--- src/rtl/key_chunk_tx.sv ---
// key_chunk_tx: sends a KEY_WIDTH-bit key as KEY_WIDTH/CHUNK words, LSB word
// first, each qualified by a one-cycle load_key strobe. Strobes are spaced by
// GAP idle cycles, and done pulses on the cycle after the final strobe.
// Optional feature: define KEYTX_CHECKSUM_EN to append one extra word equal
// to the XOR of all data words. That word is the one flagged by last.
module key_chunk_tx #(
  parameter int KEY_WIDTH = 16,
  parameter int CHUNK     = 4,
  parameter int GAP       = 1
) (
  input  logic                 clk,
  input  logic                 rst_n,
  input  logic                 start,
  input  logic [KEY_WIDTH-1:0] key_in,
  output logic                 busy,
  output logic                 load_key,
  output logic [CHUNK-1:0]     key_data,
  output logic                 last,
  output logic                 done
);

  localparam int N = KEY_WIDTH / CHUNK;
`ifdef KEYTX_CHECKSUM_EN
  localparam int M = N + 1;
`else
  localparam int M = N;
`endif
  localparam int CW = $clog2(M + 1);
  localparam logic [CW-1:0] LAST_IDX = CW'(M - 1);
  localparam logic [3:0]    GAP_LAST = (GAP > 0) ? 4'(GAP - 1) : 4'd0;

  typedef enum logic [1:0] {IDLE, SEND, WAIT, FIN} state_t;

  state_t               state, state_nx;
  logic [KEY_WIDTH-1:0] sr, sr_nx;
  logic [CW-1:0]        cnt, cnt_nx;
  logic [3:0]           gap_cnt, gap_nx;
  logic [CHUNK-1:0]     word_nx;
`ifdef KEYTX_CHECKSUM_EN
  localparam logic [CW-1:0] DATA_END = CW'(N);
  logic [CHUNK-1:0]     csum, csum_nx;
`endif

  // Next-state, shift/count updates and the word to present on the next strobe
  always_comb begin
    state_nx = state;
    sr_nx    = sr;
    cnt_nx   = cnt;
    gap_nx   = gap_cnt;
`ifdef KEYTX_CHECKSUM_EN
    csum_nx  = csum;
`endif
    case (state)
      IDLE: begin
        if (start) begin
          state_nx = SEND;
          sr_nx    = key_in;
          cnt_nx   = '0;
          gap_nx   = '0;
`ifdef KEYTX_CHECKSUM_EN
          csum_nx  = '0;
`endif
        end
      end
      SEND: begin
        sr_nx  = sr >> CHUNK;
        cnt_nx = cnt + CW'(1);
        gap_nx = '0;
`ifdef KEYTX_CHECKSUM_EN
        if (cnt < DATA_END) csum_nx = csum ^ sr[CHUNK-1:0];
`endif
        if (cnt == LAST_IDX) state_nx = FIN;
        else if (GAP > 0)    state_nx = WAIT;
        else                 state_nx = SEND;
      end
      WAIT: begin
        if (gap_cnt == GAP_LAST) begin
          state_nx = SEND;
          gap_nx   = '0;
        end else begin
          gap_nx   = gap_cnt + 4'd1;
        end
      end
      FIN:     state_nx = IDLE;
      default: state_nx = IDLE;
    endcase

    word_nx = sr_nx[CHUNK-1:0];
`ifdef KEYTX_CHECKSUM_EN
    // Once every data word has been consumed the next word is the checksum
    if (cnt_nx == DATA_END) word_nx = csum_nx;
`endif
  end

  // State/datapath registers; outputs registered from the next state so the
  // first strobe lands in the cycle right after acceptance
  always_ff @(posedge clk) begin
    if (!rst_n) begin
      state    <= IDLE;
      sr       <= '0;
      cnt      <= '0;
      gap_cnt  <= '0;
`ifdef KEYTX_CHECKSUM_EN
      csum     <= '0;
`endif
      busy     <= 1'b0;
      load_key <= 1'b0;
      key_data <= '0;
      last     <= 1'b0;
      done     <= 1'b0;
    end else begin
      state    <= state_nx;
      sr       <= sr_nx;
      cnt      <= cnt_nx;
      gap_cnt  <= gap_nx;
`ifdef KEYTX_CHECKSUM_EN
      csum     <= csum_nx;
`endif
      busy     <= (state_nx != IDLE);
      load_key <= (state_nx == SEND);
      key_data <= (state_nx == SEND) ? word_nx : '0;
      last     <= (state_nx == SEND) && (cnt_nx == LAST_IDX);
      done     <= (state_nx == FIN);
    end
  end

endmodule

--- config.mk ---
export PLATFORM = asap7
export DESIGN_NAME = key_chunk_tx
export DESIGN_NICKNAME = d
export VERILOG_FILES = /design/src/rtl/key_chunk_tx.sv
export SDC_FILE = /design/constraint.sdc
export NUM_CORES = 1
export LEC_CHECK = 0
export BUFFER_PORTS_ARGS = -buffer_cell BUFx2_ASAP7_75t_R
export CAP_MARGIN = 5
export CORE_MARGIN = 0.5
export CORE_UTILIZATION = 51
export CORNER = TC
export CTS_CLUSTER_DIAMETER = 40
export CTS_CLUSTER_SIZE = 10
export DETAILED_ROUTE_END_ITERATION = 7
export PLACE_DENSITY_LB_ADDON = 0.12
export RECOVER_POWER = 100
export SYNTH_ARGS = -nofsm -noshare
export SYNTH_HDL_FRONTEND = slang
export SYNTH_SLANG_ARGS = --single-unit
--- constraint.sdc ---
# times in ps, capacitances in fF
create_clock -name clk -period 234 [get_ports clk]
set_clock_uncertainty 15 [all_clocks]
set_input_delay 70.2 -clock clk [delete_from_list [all_inputs] [get_ports clk]]
set_output_delay 70.2 -clock clk [all_outputs]
set_load 5 [all_outputs]
Word-level counts from Yosys, hierarchy flattened
Cells that the tools add are included. W data, S select, Z words.

Bits of input ports: 19. Logic and storage cells: 40. Flip-flop bits (word level): 33. Output and inout port bits: 8.

Multiplexer cells: 11. Add/subtract/negate cells: 2. Reduce and logical (&&, ||, !) cells: 9. Equal/unequal tests: 8.

Operator list (number): $pmux W16 S2 (1); $mux W16 (1); $pmux W4 S3 (1); $mux W4 (2); $pmux W2 S4 (1); $eq A2 B2 Y1 const B (3); $eq A3 B2 Y1 const B (2); $pmux W3 S2 (1); $reduce_and A2 Y1 (3); $add A4 B1 Y4 const B (1); $eq A2 B1 Y1 const B (2); $logic_not A4 Y1 (1); $mux W2 (2); $reduce_bool A2 Y1 (2); $add A3 B1 Y3 const B (1); $mux W3 (1); $reduce_bool A3 Y1 (1); $logic_not A2 Y1 (1); $ne A2 B2 Y1 const B (1); $logic_and A1 B1 Y1 (1); $mux W1 (1).

Depth between registers and ports, before layout
Gate-level depths: netlist of run 1.

Depth in word-level cells: 5. Depth in mapped cells: 6. Gate-level depth less buffers: 4.

Least setup slack after synthesis of run 1
Ideal clock, no wire load.

Path kind: register to register. Start point: reg gap_cnt[0]. End point: reg last. Arrival: 205.0 ps. Data required time: 198.5 ps. Library setup time: 20.5 ps. Buffers on the path: 1. Stages on the path, launching flop included: 6. Clock period less this slack: 240.5 ps. Path slack: -6.5 ps. Cells stage by stage: DFFHQNx1 AND4x1 AO21x1 AND3x1 BUFx6f AND4x2.

Cells in the longest elaborated chain, start to end: 5.

Ends and longest elaborated chain: start, declared (RTL line 37) `logic [3:0] gap_cnt, gap_nx;`; start signal, assigned (RTL line 115) `gap_cnt <= gap_nx;`; $logic_not A4 Y1 (RTL line 77) `if (gap_cnt == GAP_LAST) begin`; $mux W2 (RTL line 77); $pmux W2 S4 (RTL line 53) `case (state)`; $eq A2 B1 Y1 (RTL line 122) `last <= (state_nx == SEND) && (cnt_nx == LAST_IDX);`; $logic_and A1 B1 Y1 (RTL line 122); end signal, assigned (RTL line 122); end, declared (RTL line 18) `output logic last,`.

No other way between the ends. A chain may end at the register's enable or synchronous reset.

Worst setup path after layout of run 1
Start point: reg state[1]. End point: reg sr[3].

Cells in the longest elaborated chain, start to end: 2. Elaborated cells on any way between the ends: 3.

Ends and longest elaborated chain: start, declared (RTL line 34) `state_t state, state_nx;`; start signal, assigned (RTL line 112) `state <= state_nx;`; $eq A2 B1 Y1 or $logic_not A2 Y1 (tied branches) (RTL line 53); $pmux W16 S2 * (RTL line 53); end signal, assigned (RTL line 113) `sr <= sr_nx;`; end, declared (RTL line 35) `logic [KEY_WIDTH-1:0] sr, sr_nx;`.

Every way passes the cells marked *; elsewhere a longest branch is shown, timed or not.

==> impl_metrics.env, run 1 <==
export IMPL_synth_xor_area_share_pct=0
export IMPL_synth_seq_cells=33
export IMPL_drc=0
export IMPL_dieArea_um2=57.3
export IMPL_gp_congestion=0.483
export IMPL_timing_rr_start="state[1]"
export IMPL_yosys_area_share_simple_pct=19.8
export IMPL_cts_hold_fix_buffers=0
export IMPL_die_x_um=7.57
export IMPL_cp_arrival_ps=254
export IMPL_dp_hpwl_um=275
export IMPL_grt_pass1_vias=1430
export IMPL_synth_warnings=1
export IMPL_worstSetupPathType="flop to flop"
export IMPL_rows=24
export IMPL_wl_um=355
export IMPL_core_area_um2=42.0
export IMPL_first_pass_iters=2
export IMPL_vias=1526
export IMPL_finalSetupViolations=0
export IMPL_min_delay_start="rst_n"
export IMPL_hold_depth=2
export IMPL_grt_pass1_wl_um=597
export IMPL_grt_overflow=0
export IMPL_start_kind="flop"
export IMPL_root_buffer="BUFx2"
export IMPL_drv_cap=0
export IMPL_clk_latency_ps=51
export IMPL_r2r_slack_ps=5
export IMPL_powerDensity_nw_per_um2=12700
export IMPL_tightestPinTransition_ps=60.7
export IMPL_synthAdderAreaFrac_pct=0
export IMPL_syn_cell_area_um2=22.0
export IMPL_initialDrtViolationCount=31
export IMPL_hold_path_end="state[1]"
export IMPL_synth_seq_area_share_pct=43.7
export IMPL_path_delay_family="flip-flops"
export IMPL_final_common_cell="INVx1"
export IMPL_syn_to_final_growth_pct=25.2
export IMPL_cp_num_buf_inv=2
export IMPL_cts_sinks=33
export IMPL_grt_max_degree=18
export IMPL_rsz0062_at_grt="true"
export IMPL_hold_viol_final=0
export IMPL_syn_nets=190
export IMPL_diodes=0
export IMPL_clk_pin_slew_ps=30
export IMPL_nets=237
export IMPL_grt_total_usage_pct=8.31
export IMPL_numPortBuffers=26
export IMPL_max_slew_margin_pct=81.0
export IMPL_path_max_fanout=4
export IMPL_peakVddDrop_v=0.00261
export IMPL_finalCritPeriodShare_pct=97.9
export IMPL_synth_area_per_cell_um2=0.129
export IMPL_postRouteAntennaNets=0
export IMPL_routed_via_density=5.72
export IMPL_fmax_mhz=4370
export IMPL_critPathCaptureType="flop"
export IMPL_critical_path_max_stage_delay_ps=70
export IMPL_period_needed_ps=229
export IMPL_ff2ff_path_depth=6
export IMPL_drv_slew=0
export IMPL_crit_slowest_cell="DFFHQNx1"
export IMPL_synth_compound_area_share_pct=25.1
export IMPL_fin_util_pct=65.7
export IMPL_hp_class="input pin to flop"
export IMPL_synth_cells=171
export IMPL_cts_tree="done"
export IMPL_cellLeakagePower_nw=25.1
export IMPL_placed_cells=255
export IMPL_initial_core_util_pct=52.5
export IMPL_ioPinCount=27
export IMPL_drive_gt1_share_pct=41.1
export IMPL_clockBufferDepth=2
export IMPL_synth_distinct_cells=23
export IMPL_h_tree_depth=2
export IMPL_critPathRequiredTime_ps=259
export IMPL_numCtsBuffers=5
export IMPL_outcome="finished clean"
export IMPL_worst_r2r_endpoint="sr[3]"
export IMPL_finalPower_uw=351
export IMPL_most_common_layout_cells="INVx1, DFFHQNx1, BUFx2"
export IMPL_die_h_um=7.57
export IMPL_synth_comb_area_leader="compound AO/OA/AOI/OAI gates"
export IMPL_post_drt_wl_per_cell_um=1.33
export IMPL_crit_chain="BUFx3, BUFx6f, AND3x1, OA21x2, AO221x1, AND2x2"
export IMPL_instances_no_fill=267
export IMPL_holdWs_ps=25.4
## metal layers
metal	GRT usage (%)	share of wire [%]	routed length, um
M7	0	0	0
M6	0	0	0
M5	3.05	3.4	12
M4	3.56	8.2	29
M3	15.7	48	171
M2	18.4	40	142
## cell usage after synthesis
cell type,count,area (um^2)
OAI22x1,11,1.60
BUFx3,1,0.0875
AND4x1,3,0.306
AO22x1,4,0.525
NAND2x1,2,0.175
NOR3x1,1,0.160
AO33x2,1,0.146
AO221x1,9,1.31
AND4x2,2,0.233
DFFHQNx1,33,9.62
AOI22x1,3,0.437
AND3x1,8,0.700
OR3x1,2,0.175
BUFx2,6,0.437
BUFx6f,2,0.292
AND2x2,20,1.75
NOR2x1,6,0.525
OR2x4,2,0.233
AO21x1,5,0.437
INVx1,39,1.71
OA21x2,7,0.714
AO32x1,3,0.350
OR4x1,1,0.102
## worst max path at each step
stage               startpoint  endpoint  slack, ps  cells past startpoint
global placement         start      last        -12                      5
detailed placement       start    sr[14]        -14                      6
CTS                       last      last          4                      2
floorplan           gap_cnt[1]      last         -5                      5
finish                state[1]     sr[3]          5                      6
global route          state[1]  state[0]       -0.5                      5
## worst reg2reg max path, delay by kind of cell (launching register included)
family                 cells  stage delay (ps)
AOI/OAI and AO/OA          2               43
and+or+nand+nor            2               44
DFF                        1               70
buffers and inverters      2               47
## area by class of cell
cell class	instances	area [um^2]
fillers	217	14.4
multi-input cells	90	9.94
flip-flops and latches	33	9.62
repair buffers	49	4.26
inverters	39	1.72
well taps	48	1.40
clock buffers	7	0.554
clock inverters	1	0.0729
## flip-flops by register name, indices dropped and copies added, names as in the netlist
name / cells
sr: 16
gap_cnt: 4
key_data: 4
cnt: 3
state: 2
busy: 1
done: 1
last: 1
load_key: 1
## power breakdown
| group | switching (mW) | internal (mW) | total, mW |
|---|---|---|---|
| Sequential | 0.00549 | 0.181 | 0.186 |
| Combinational | 0.0372 | 0.0373 | 0.0745 |
| Clock | 0.0550 | 0.0354 | 0.0904 |
## per-stage QoR
| step | cell area (um^2) | TNS, ps | worst slack [ps] |
|---|---|---|---|
| 2_1_floorplan | 22.0 | -4.80 | -4.80 |
| 3_3_place_gp | 26.4 | -103 | -11.6 |
| 3_5_place_dp | 26.4 | -168 | -14.2 |
| 4_1_cts | 27.2 | 0 | 4.26 |
| 5_1_grt | 27.6 | -0.747 | -0.507 |
| 6_report | 27.6 | 0 | 4.99 |
## cell families after synthesis
group	Yosys count
buffers and inverters	48
AND/OR/NAND/NOR	47
AO/OA/AOI/OAI	43
flip-flops	33
## repair_timing
item / in CTS / in global routing
endpoints found under the setup margin: 18 / 8
gates cloned: 0 / 0
resized for setup: 0 / 5
setup buffers: 2 / 2
pin swaps: 0 / 2
Note: power is estimated with default switching activity, not from simulation.
==> inputs of run 2 (changes only) <==
Settings changed: CELL_PAD_IN_SITES_DETAIL_PLACEMENT set to 0, CELL_PAD_IN_SITES_GLOBAL_PLACEMENT set to 1, CORE_UTILIZATION 51 to 40.
==> run 2 against run 1 <==
- critical path depth shrank 4
- sequential cell count is the same
- sequential power is essentially flat
- first-iteration DRC count shrank 26%
- clock-buffer cell count is the same
- sequential share of layout area grew 0.51 points
- wire length grew 4.2%
- design area shrank 1.4%
- highest routed layer unchanged
- global-route usage shrank 0.94 points
==> impl_metrics.env, run 2 (synthesized netlist as in run 1, its figures left out) <==
export IMPL_outcome="finished clean"
export IMPL_die_h_um=8.42
export IMPL_cts_tree="done"
export IMPL_grt_overflow=0
export IMPL_power_frac_clock_pct=25.9
export IMPL_crit_chain="INVx1, BUFx2"
export IMPL_final_common_cell="INVx1"
export IMPL_worstSetupPathType="flop to primary output"
export IMPL_max_slew_margin_pct=81.3
export IMPL_finalSetupViolations=0
export IMPL_cts_hold_fix_buffers=0
export IMPL_clockBufferDepth=2
export IMPL_first_pass_iters=2
export IMPL_core_area_um2=53.5
export IMPL_start_kind="flop"
export IMPL_numCtsBuffers=5
export IMPL_crit_slowest_cell="DFFHQNx1"
export IMPL_place_ws_ps=-17.6
export IMPL_hp_class="input pin to flop"
export IMPL_hold_viol_final=0
export IMPL_drv_slew=0
export IMPL_swShare_pct=28.0
export IMPL_grt_max_degree=17
export IMPL_setup_slack_ps=7.75
export IMPL_largest_reg_flops=16
export IMPL_cts_setup_buffers=0
export IMPL_nFillCells=312
export IMPL_syn_to_final_growth_pct=23.4
export IMPL_combPwrFrac_pct=20.8
export IMPL_dieArea_um2=70.9
export IMPL_post_drt_wl_per_cell_um=1.38
export IMPL_most_common_layout_cells="INVx1, DFFHQNx1, BUFx2"
export IMPL_diodes=0
export IMPL_ff2ff_path_depth=6
export IMPL_initial_core_util_pct=41.1
export IMPL_cellLeakagePower_nw=23.9
export IMPL_cell_internal_pwr_uw=252
export IMPL_wl_m4_um=27
export IMPL_initialDrtViolationCount=23
export IMPL_root_buffer="BUFx2"
export IMPL_drc=0
export IMPL_routed_via_density=5.62
export IMPL_fmax_mhz=4420
export IMPL_grt_pass1_vias=1579
export IMPL_r2r_slack_ps=8
export IMPL_vias=1507
export IMPL_critPathRequiredTime_ps=149
export IMPL_tightestPinTransition_ps=59.9
export IMPL_period_needed_ps=226
export IMPL_grt_total_usage_pct=7.36
export IMPL_route_m3_wl_um=175
export IMPL_postRouteAntennaNets=0
export IMPL_h_tree_depth=2
export IMPL_instances_no_fill=268
export IMPL_path_max_fanout=1
export IMPL_gp_congestion=0.509
export IMPL_finalCritPeriodShare_pct=96.7
export IMPL_nets=232
export IMPL_clk_pin_slew_ps=31
export IMPL_placed_cells=260
export IMPL_wl_um=370
export IMPL_grt_pass1_wl_um=646
export IMPL_hold_depth=2
export IMPL_critical_path_max_stage_delay_ps=53
export IMPL_peakVddDrop_v=0.00241
export IMPL_reg_top3="sr (16), gap_cnt (4), key_data (4)"
export IMPL_p_seq_share_pct=53.3
export IMPL_die_x_um=8.42
export IMPL_rows=27
export IMPL_ioPinCount=27
export IMPL_powerDensity_nw_per_um2=12900
export IMPL_cts_sinks=33
export IMPL_critPathCaptureType="primary output"
export IMPL_top_register="sr"
export IMPL_numPortBuffers=26
export IMPL_dp_hpwl_um=290
export IMPL_cts_resized=1
export IMPL_rsz0062_at_grt="false"
export IMPL_drv_cap=0
export IMPL_wl_m2_um=156
export IMPL_cp_arrival_ps=141
export IMPL_clk_latency_ps=50
export IMPL_p_sw_uw=97.8
export IMPL_drive_gt1_share_pct=40.7
## run 2: cell count changes in the layout (fill, tap and decap cells not counted)
cell,previous run,this run
AND2x2,19,20
AND2x4,1,0
AND3x1,8,7
AND3x2,0,1
AO21x1,5,4
AO21x2,0,1
BUFx2,32,31
BUFx3,17,15
BUFx6f,6,4
## run 2: per-layer routing
metal | GRT usage (%) | vias up | part of all wire, %
M1 | - | 659 | -
M2 | 17.0 | 764 | 42
M3 | 14.2 | 67 | 47
M4 | 2.23 | 17 | 7.3
M5 | 2.52 | 0 | 2.7
M6 | 0 | 0 | 0
M7 | 0 | - | 0
## run 2: power groups by stage
stage	Combinational, mW	Sequential (mW)	Clock, mW
after floorplan	0.0548	0.193	0
after global placement	0.0722	0.193	0
after detailed placement	0.0728	0.193	0
after CTS	0.0730	0.186	0.0925
after global routing	0.0766	0.187	0.0969
final	0.0727	0.186	0.0907
## run 2: final timing paths
| check | from | end |
|---|---|---|
| setup / recovery | key_data[1] | key_data[1] |
| hold / removal | rst_n | state[1] |
| setup reg to reg | state[0] | sr[1] |
| hold reg to reg | sr[0] | key_data[0] |
## run 2: layout make-up
cell class | instances | area [um^2] | share of cell area (%)
Sequential cell | 33 | 9.62 | 35.4
Tap cell | 54 | 1.57 | 5.79
Multi-Input combinational cell | 90 | 9.91 | 36.5
Clock inverter | 1 | 0.0729 | 0.268
Timing Repair Buffer | 44 | 3.72 | 13.7
Clock buffer | 7 | 0.554 | 2.04
Inverter | 39 | 1.72 | 6.33
## run 2: worst max-delay path, delay by kind of cell (launching register included)
kind,cells,cell delay [ps]
flip-flops,1,53
buffers and inverters,2,37
## run 2: metrics by stage
stage                     total power, mW  util [%]  hold WS [ps]  setup TNS [ps]  area (um^2)
after floorplan                     0.247         -          49.3           -4.80         22.0
after global placement              0.266      49.6          52.1            -158         26.6
after detailed placement            0.266      49.6          52.0            -211         26.6
after CTS                           0.352      50.8          32.2               0         27.2
after global routing                0.360      50.8          32.2               0         27.2
final                               0.350      50.8          32.8               0         27.2
==> inputs of run 3 (changes only) <==
Settings changed: ABC_CLOCK_PERIOD_IN_PS set to 234, CORE_ASPECT_RATIO set to 1.2, CTS_CLUSTER_DIAMETER 40 to not set.
==> run 3 against run 2 <==
- sequential share of layout area down 0.45 points
- hold slack worse by 5.5 ps
- worst setup slack worse by 1.5 ps
- first-iteration DRC count up 65%
- global-route usage up 0.28 points
- wire length up 9.7%
- critical path type unchanged
- critical endpoint unchanged
==> impl_metrics.env, run 3 (synthesized netlist as in run 1, its figures left out) <==
export IMPL_numPortBuffers=26
export IMPL_critPathRequiredTime_ps=149
export IMPL_nFillCells=318
export IMPL_tightestPinTransition_ps=48.0
export IMPL_final_common_cell="INVx1"
export IMPL_cell_internal_pwr_uw=253
export IMPL_grt_max_degree=15
export IMPL_crit_chain="INVx1, BUFx2"
export IMPL_drive_gt1_share_pct=40.7
export IMPL_fmax_mhz=4390
export IMPL_path_max_fanout=1
export IMPL_rows=29
export IMPL_setup_slack_ps=6.28
export IMPL_die_h_um=9.13
export IMPL_core_area_um2=52.4
export IMPL_p_sw_uw=102
export IMPL_cts_tree="done"
export IMPL_drc=0
export IMPL_diodes=0
export IMPL_top_register="sr"
export IMPL_numCtsBuffers=5
export IMPL_finalPower_uw=355
export IMPL_initialDrtViolationCount=38
export IMPL_final_area_um2=27.5
export IMPL_grt_total_usage_pct=7.64
export IMPL_vias=1630
export IMPL_p_seq_share_pct=52.5
export IMPL_hold_viol_final=0
export IMPL_combPwrFrac_pct=21.0
export IMPL_h_tree_depth=2
export IMPL_power_frac_clock_pct=26.5
export IMPL_finalSetupViolations=0
export IMPL_swShare_pct=28.7
export IMPL_clk_pin_slew_ps=32
export IMPL_peakVddDrop_v=0.00263
export IMPL_cp_arrival_ps=143
export IMPL_postRouteAntennaNets=0
export IMPL_critPathCaptureType="primary output"
export IMPL_routed_via_density=5.95
export IMPL_cellLeakagePower_nw=24.4
export IMPL_place_area_um2=26.7
export IMPL_grt_pass1_wl_um=676
export IMPL_grt_overflow=0
export IMPL_first_pass_iters=3
export IMPL_die_x_um=7.77
export IMPL_dp_hpwl_um=309
export IMPL_crit_slowest_cell="DFFHQNx1"
export IMPL_syn_to_final_growth_pct=25.0
export IMPL_dieArea_um2=71.0
export IMPL_place_ws_ps=-18.3
export IMPL_clockBufferDepth=2
export IMPL_cts_sinks=33
export IMPL_hp_class="input pin to flop"
export IMPL_period_needed_ps=228
export IMPL_drv_cap=0
export IMPL_post_drt_wl_per_cell_um=1.48
export IMPL_outcome="finished clean"
export IMPL_wl_um=406
export IMPL_cts_hold_fix_buffers=0
export IMPL_critical_path_max_stage_delay_ps=53
export IMPL_worstSetupPathType="flop to primary output"
export IMPL_wl_m4_um=30
export IMPL_root_buffer="BUFx2"
export IMPL_largest_reg_flops=16
export IMPL_powerDensity_nw_per_um2=12900
export IMPL_start_kind="flop"
export IMPL_route_m3_wl_um=194
export IMPL_drv_slew=0
export IMPL_finalCritPeriodShare_pct=97.3
export IMPL_reg_top3="sr (16), gap_cnt (4), key_data (4)"
export IMPL_clk_latency_ps=52
export IMPL_most_common_layout_cells="INVx1, DFFHQNx1, BUFx2"
export IMPL_gp_congestion=0.511
export IMPL_wl_m2_um=165
export IMPL_nets=234
export IMPL_initial_core_util_pct=42.0
export IMPL_max_slew_margin_pct=85.0
export IMPL_grt_pass1_vias=1629
export IMPL_ioPinCount=27
-- run 3: cell types whose count changed in the layout (fill, tap and decap cells not counted) --
cell / delta
BUFx3: +8
AO21x2: -1
AND2x2: -1
AO21x1: +1
AND2x4: +1
BUFx2: -5
BUFx6f: -1
-- run 3: metal layers --
metal	vias to the layer above	track usage, %	share of wire [%]
M3	84	14.2	48
M5	0	3.15	3.9
M4	21	2.47	7.4
M1	663	-	-
M7	-	0	0
M6	0	0	0
M2	862	17.7	41
-- run 3: worst paths after layout --
check,startpoint,endpoint,slack (ps),cells past startpoint
worst max-delay path,key_data[1],key_data[1],6,2
worst min-delay path,rst_n,state[1],27,2
worst min register to register,sr[0],key_data[0],51,2
worst max register to register,state[0],gap_cnt[3],7,5
-- run 3: worst max-delay path: cells and delay by family, from the launching register on --
| family | cells | cell delay, ps |
|---|---|---|
| flops | 1 | 53 |
| buf+inv | 2 | 37 |
-- run 3: timing repair --
action	in CTS	in global routing
setup buffers	0	1
gates resized for setup	0	10
endpoints found under the hold margin	0	0
endpoints found under the setup margin	0	28
-- run 3: per-stage QoR --
step	TNS, ps	utilization, %	cells	hold WS, ps
after floorplan	-4.80	-	171	49.3
after global placement	-158	50.9	265	52.4
after detailed placement	-223	50.9	265	53.2
after CTS	0	52.1	273	27.3
after global routing	-0.578	52.5	274	25.6
final	0	52.5	274	27.3
-- run 3: final cells by class --
type	instances	area, um^2	area share [%]
Timing Repair Buffer	46	3.91	14.2
Multi-Input combinational cell	90	9.96	36.2
Inverter	39	1.72	6.25
Tap cell	58	1.69	6.14
Sequential cell	33	9.62	35.0
Clock inverter	1	0.0729	0.265
Clock buffer	7	0.554	2.01
-- run 3: power groups by stage --
stage | Combinational [mW] | Sequential (mW) | Clock (mW)
2_1_floorplan | 0.0548 | 0.193 | 0
3_3_place_gp | 0.0732 | 0.193 | 0
3_5_place_dp | 0.0735 | 0.194 | 0
4_1_cts | 0.0739 | 0.186 | 0.0947
5_1_grt | 0.0781 | 0.187 | 0.0993
6_report | 0.0745 | 0.186 | 0.0939
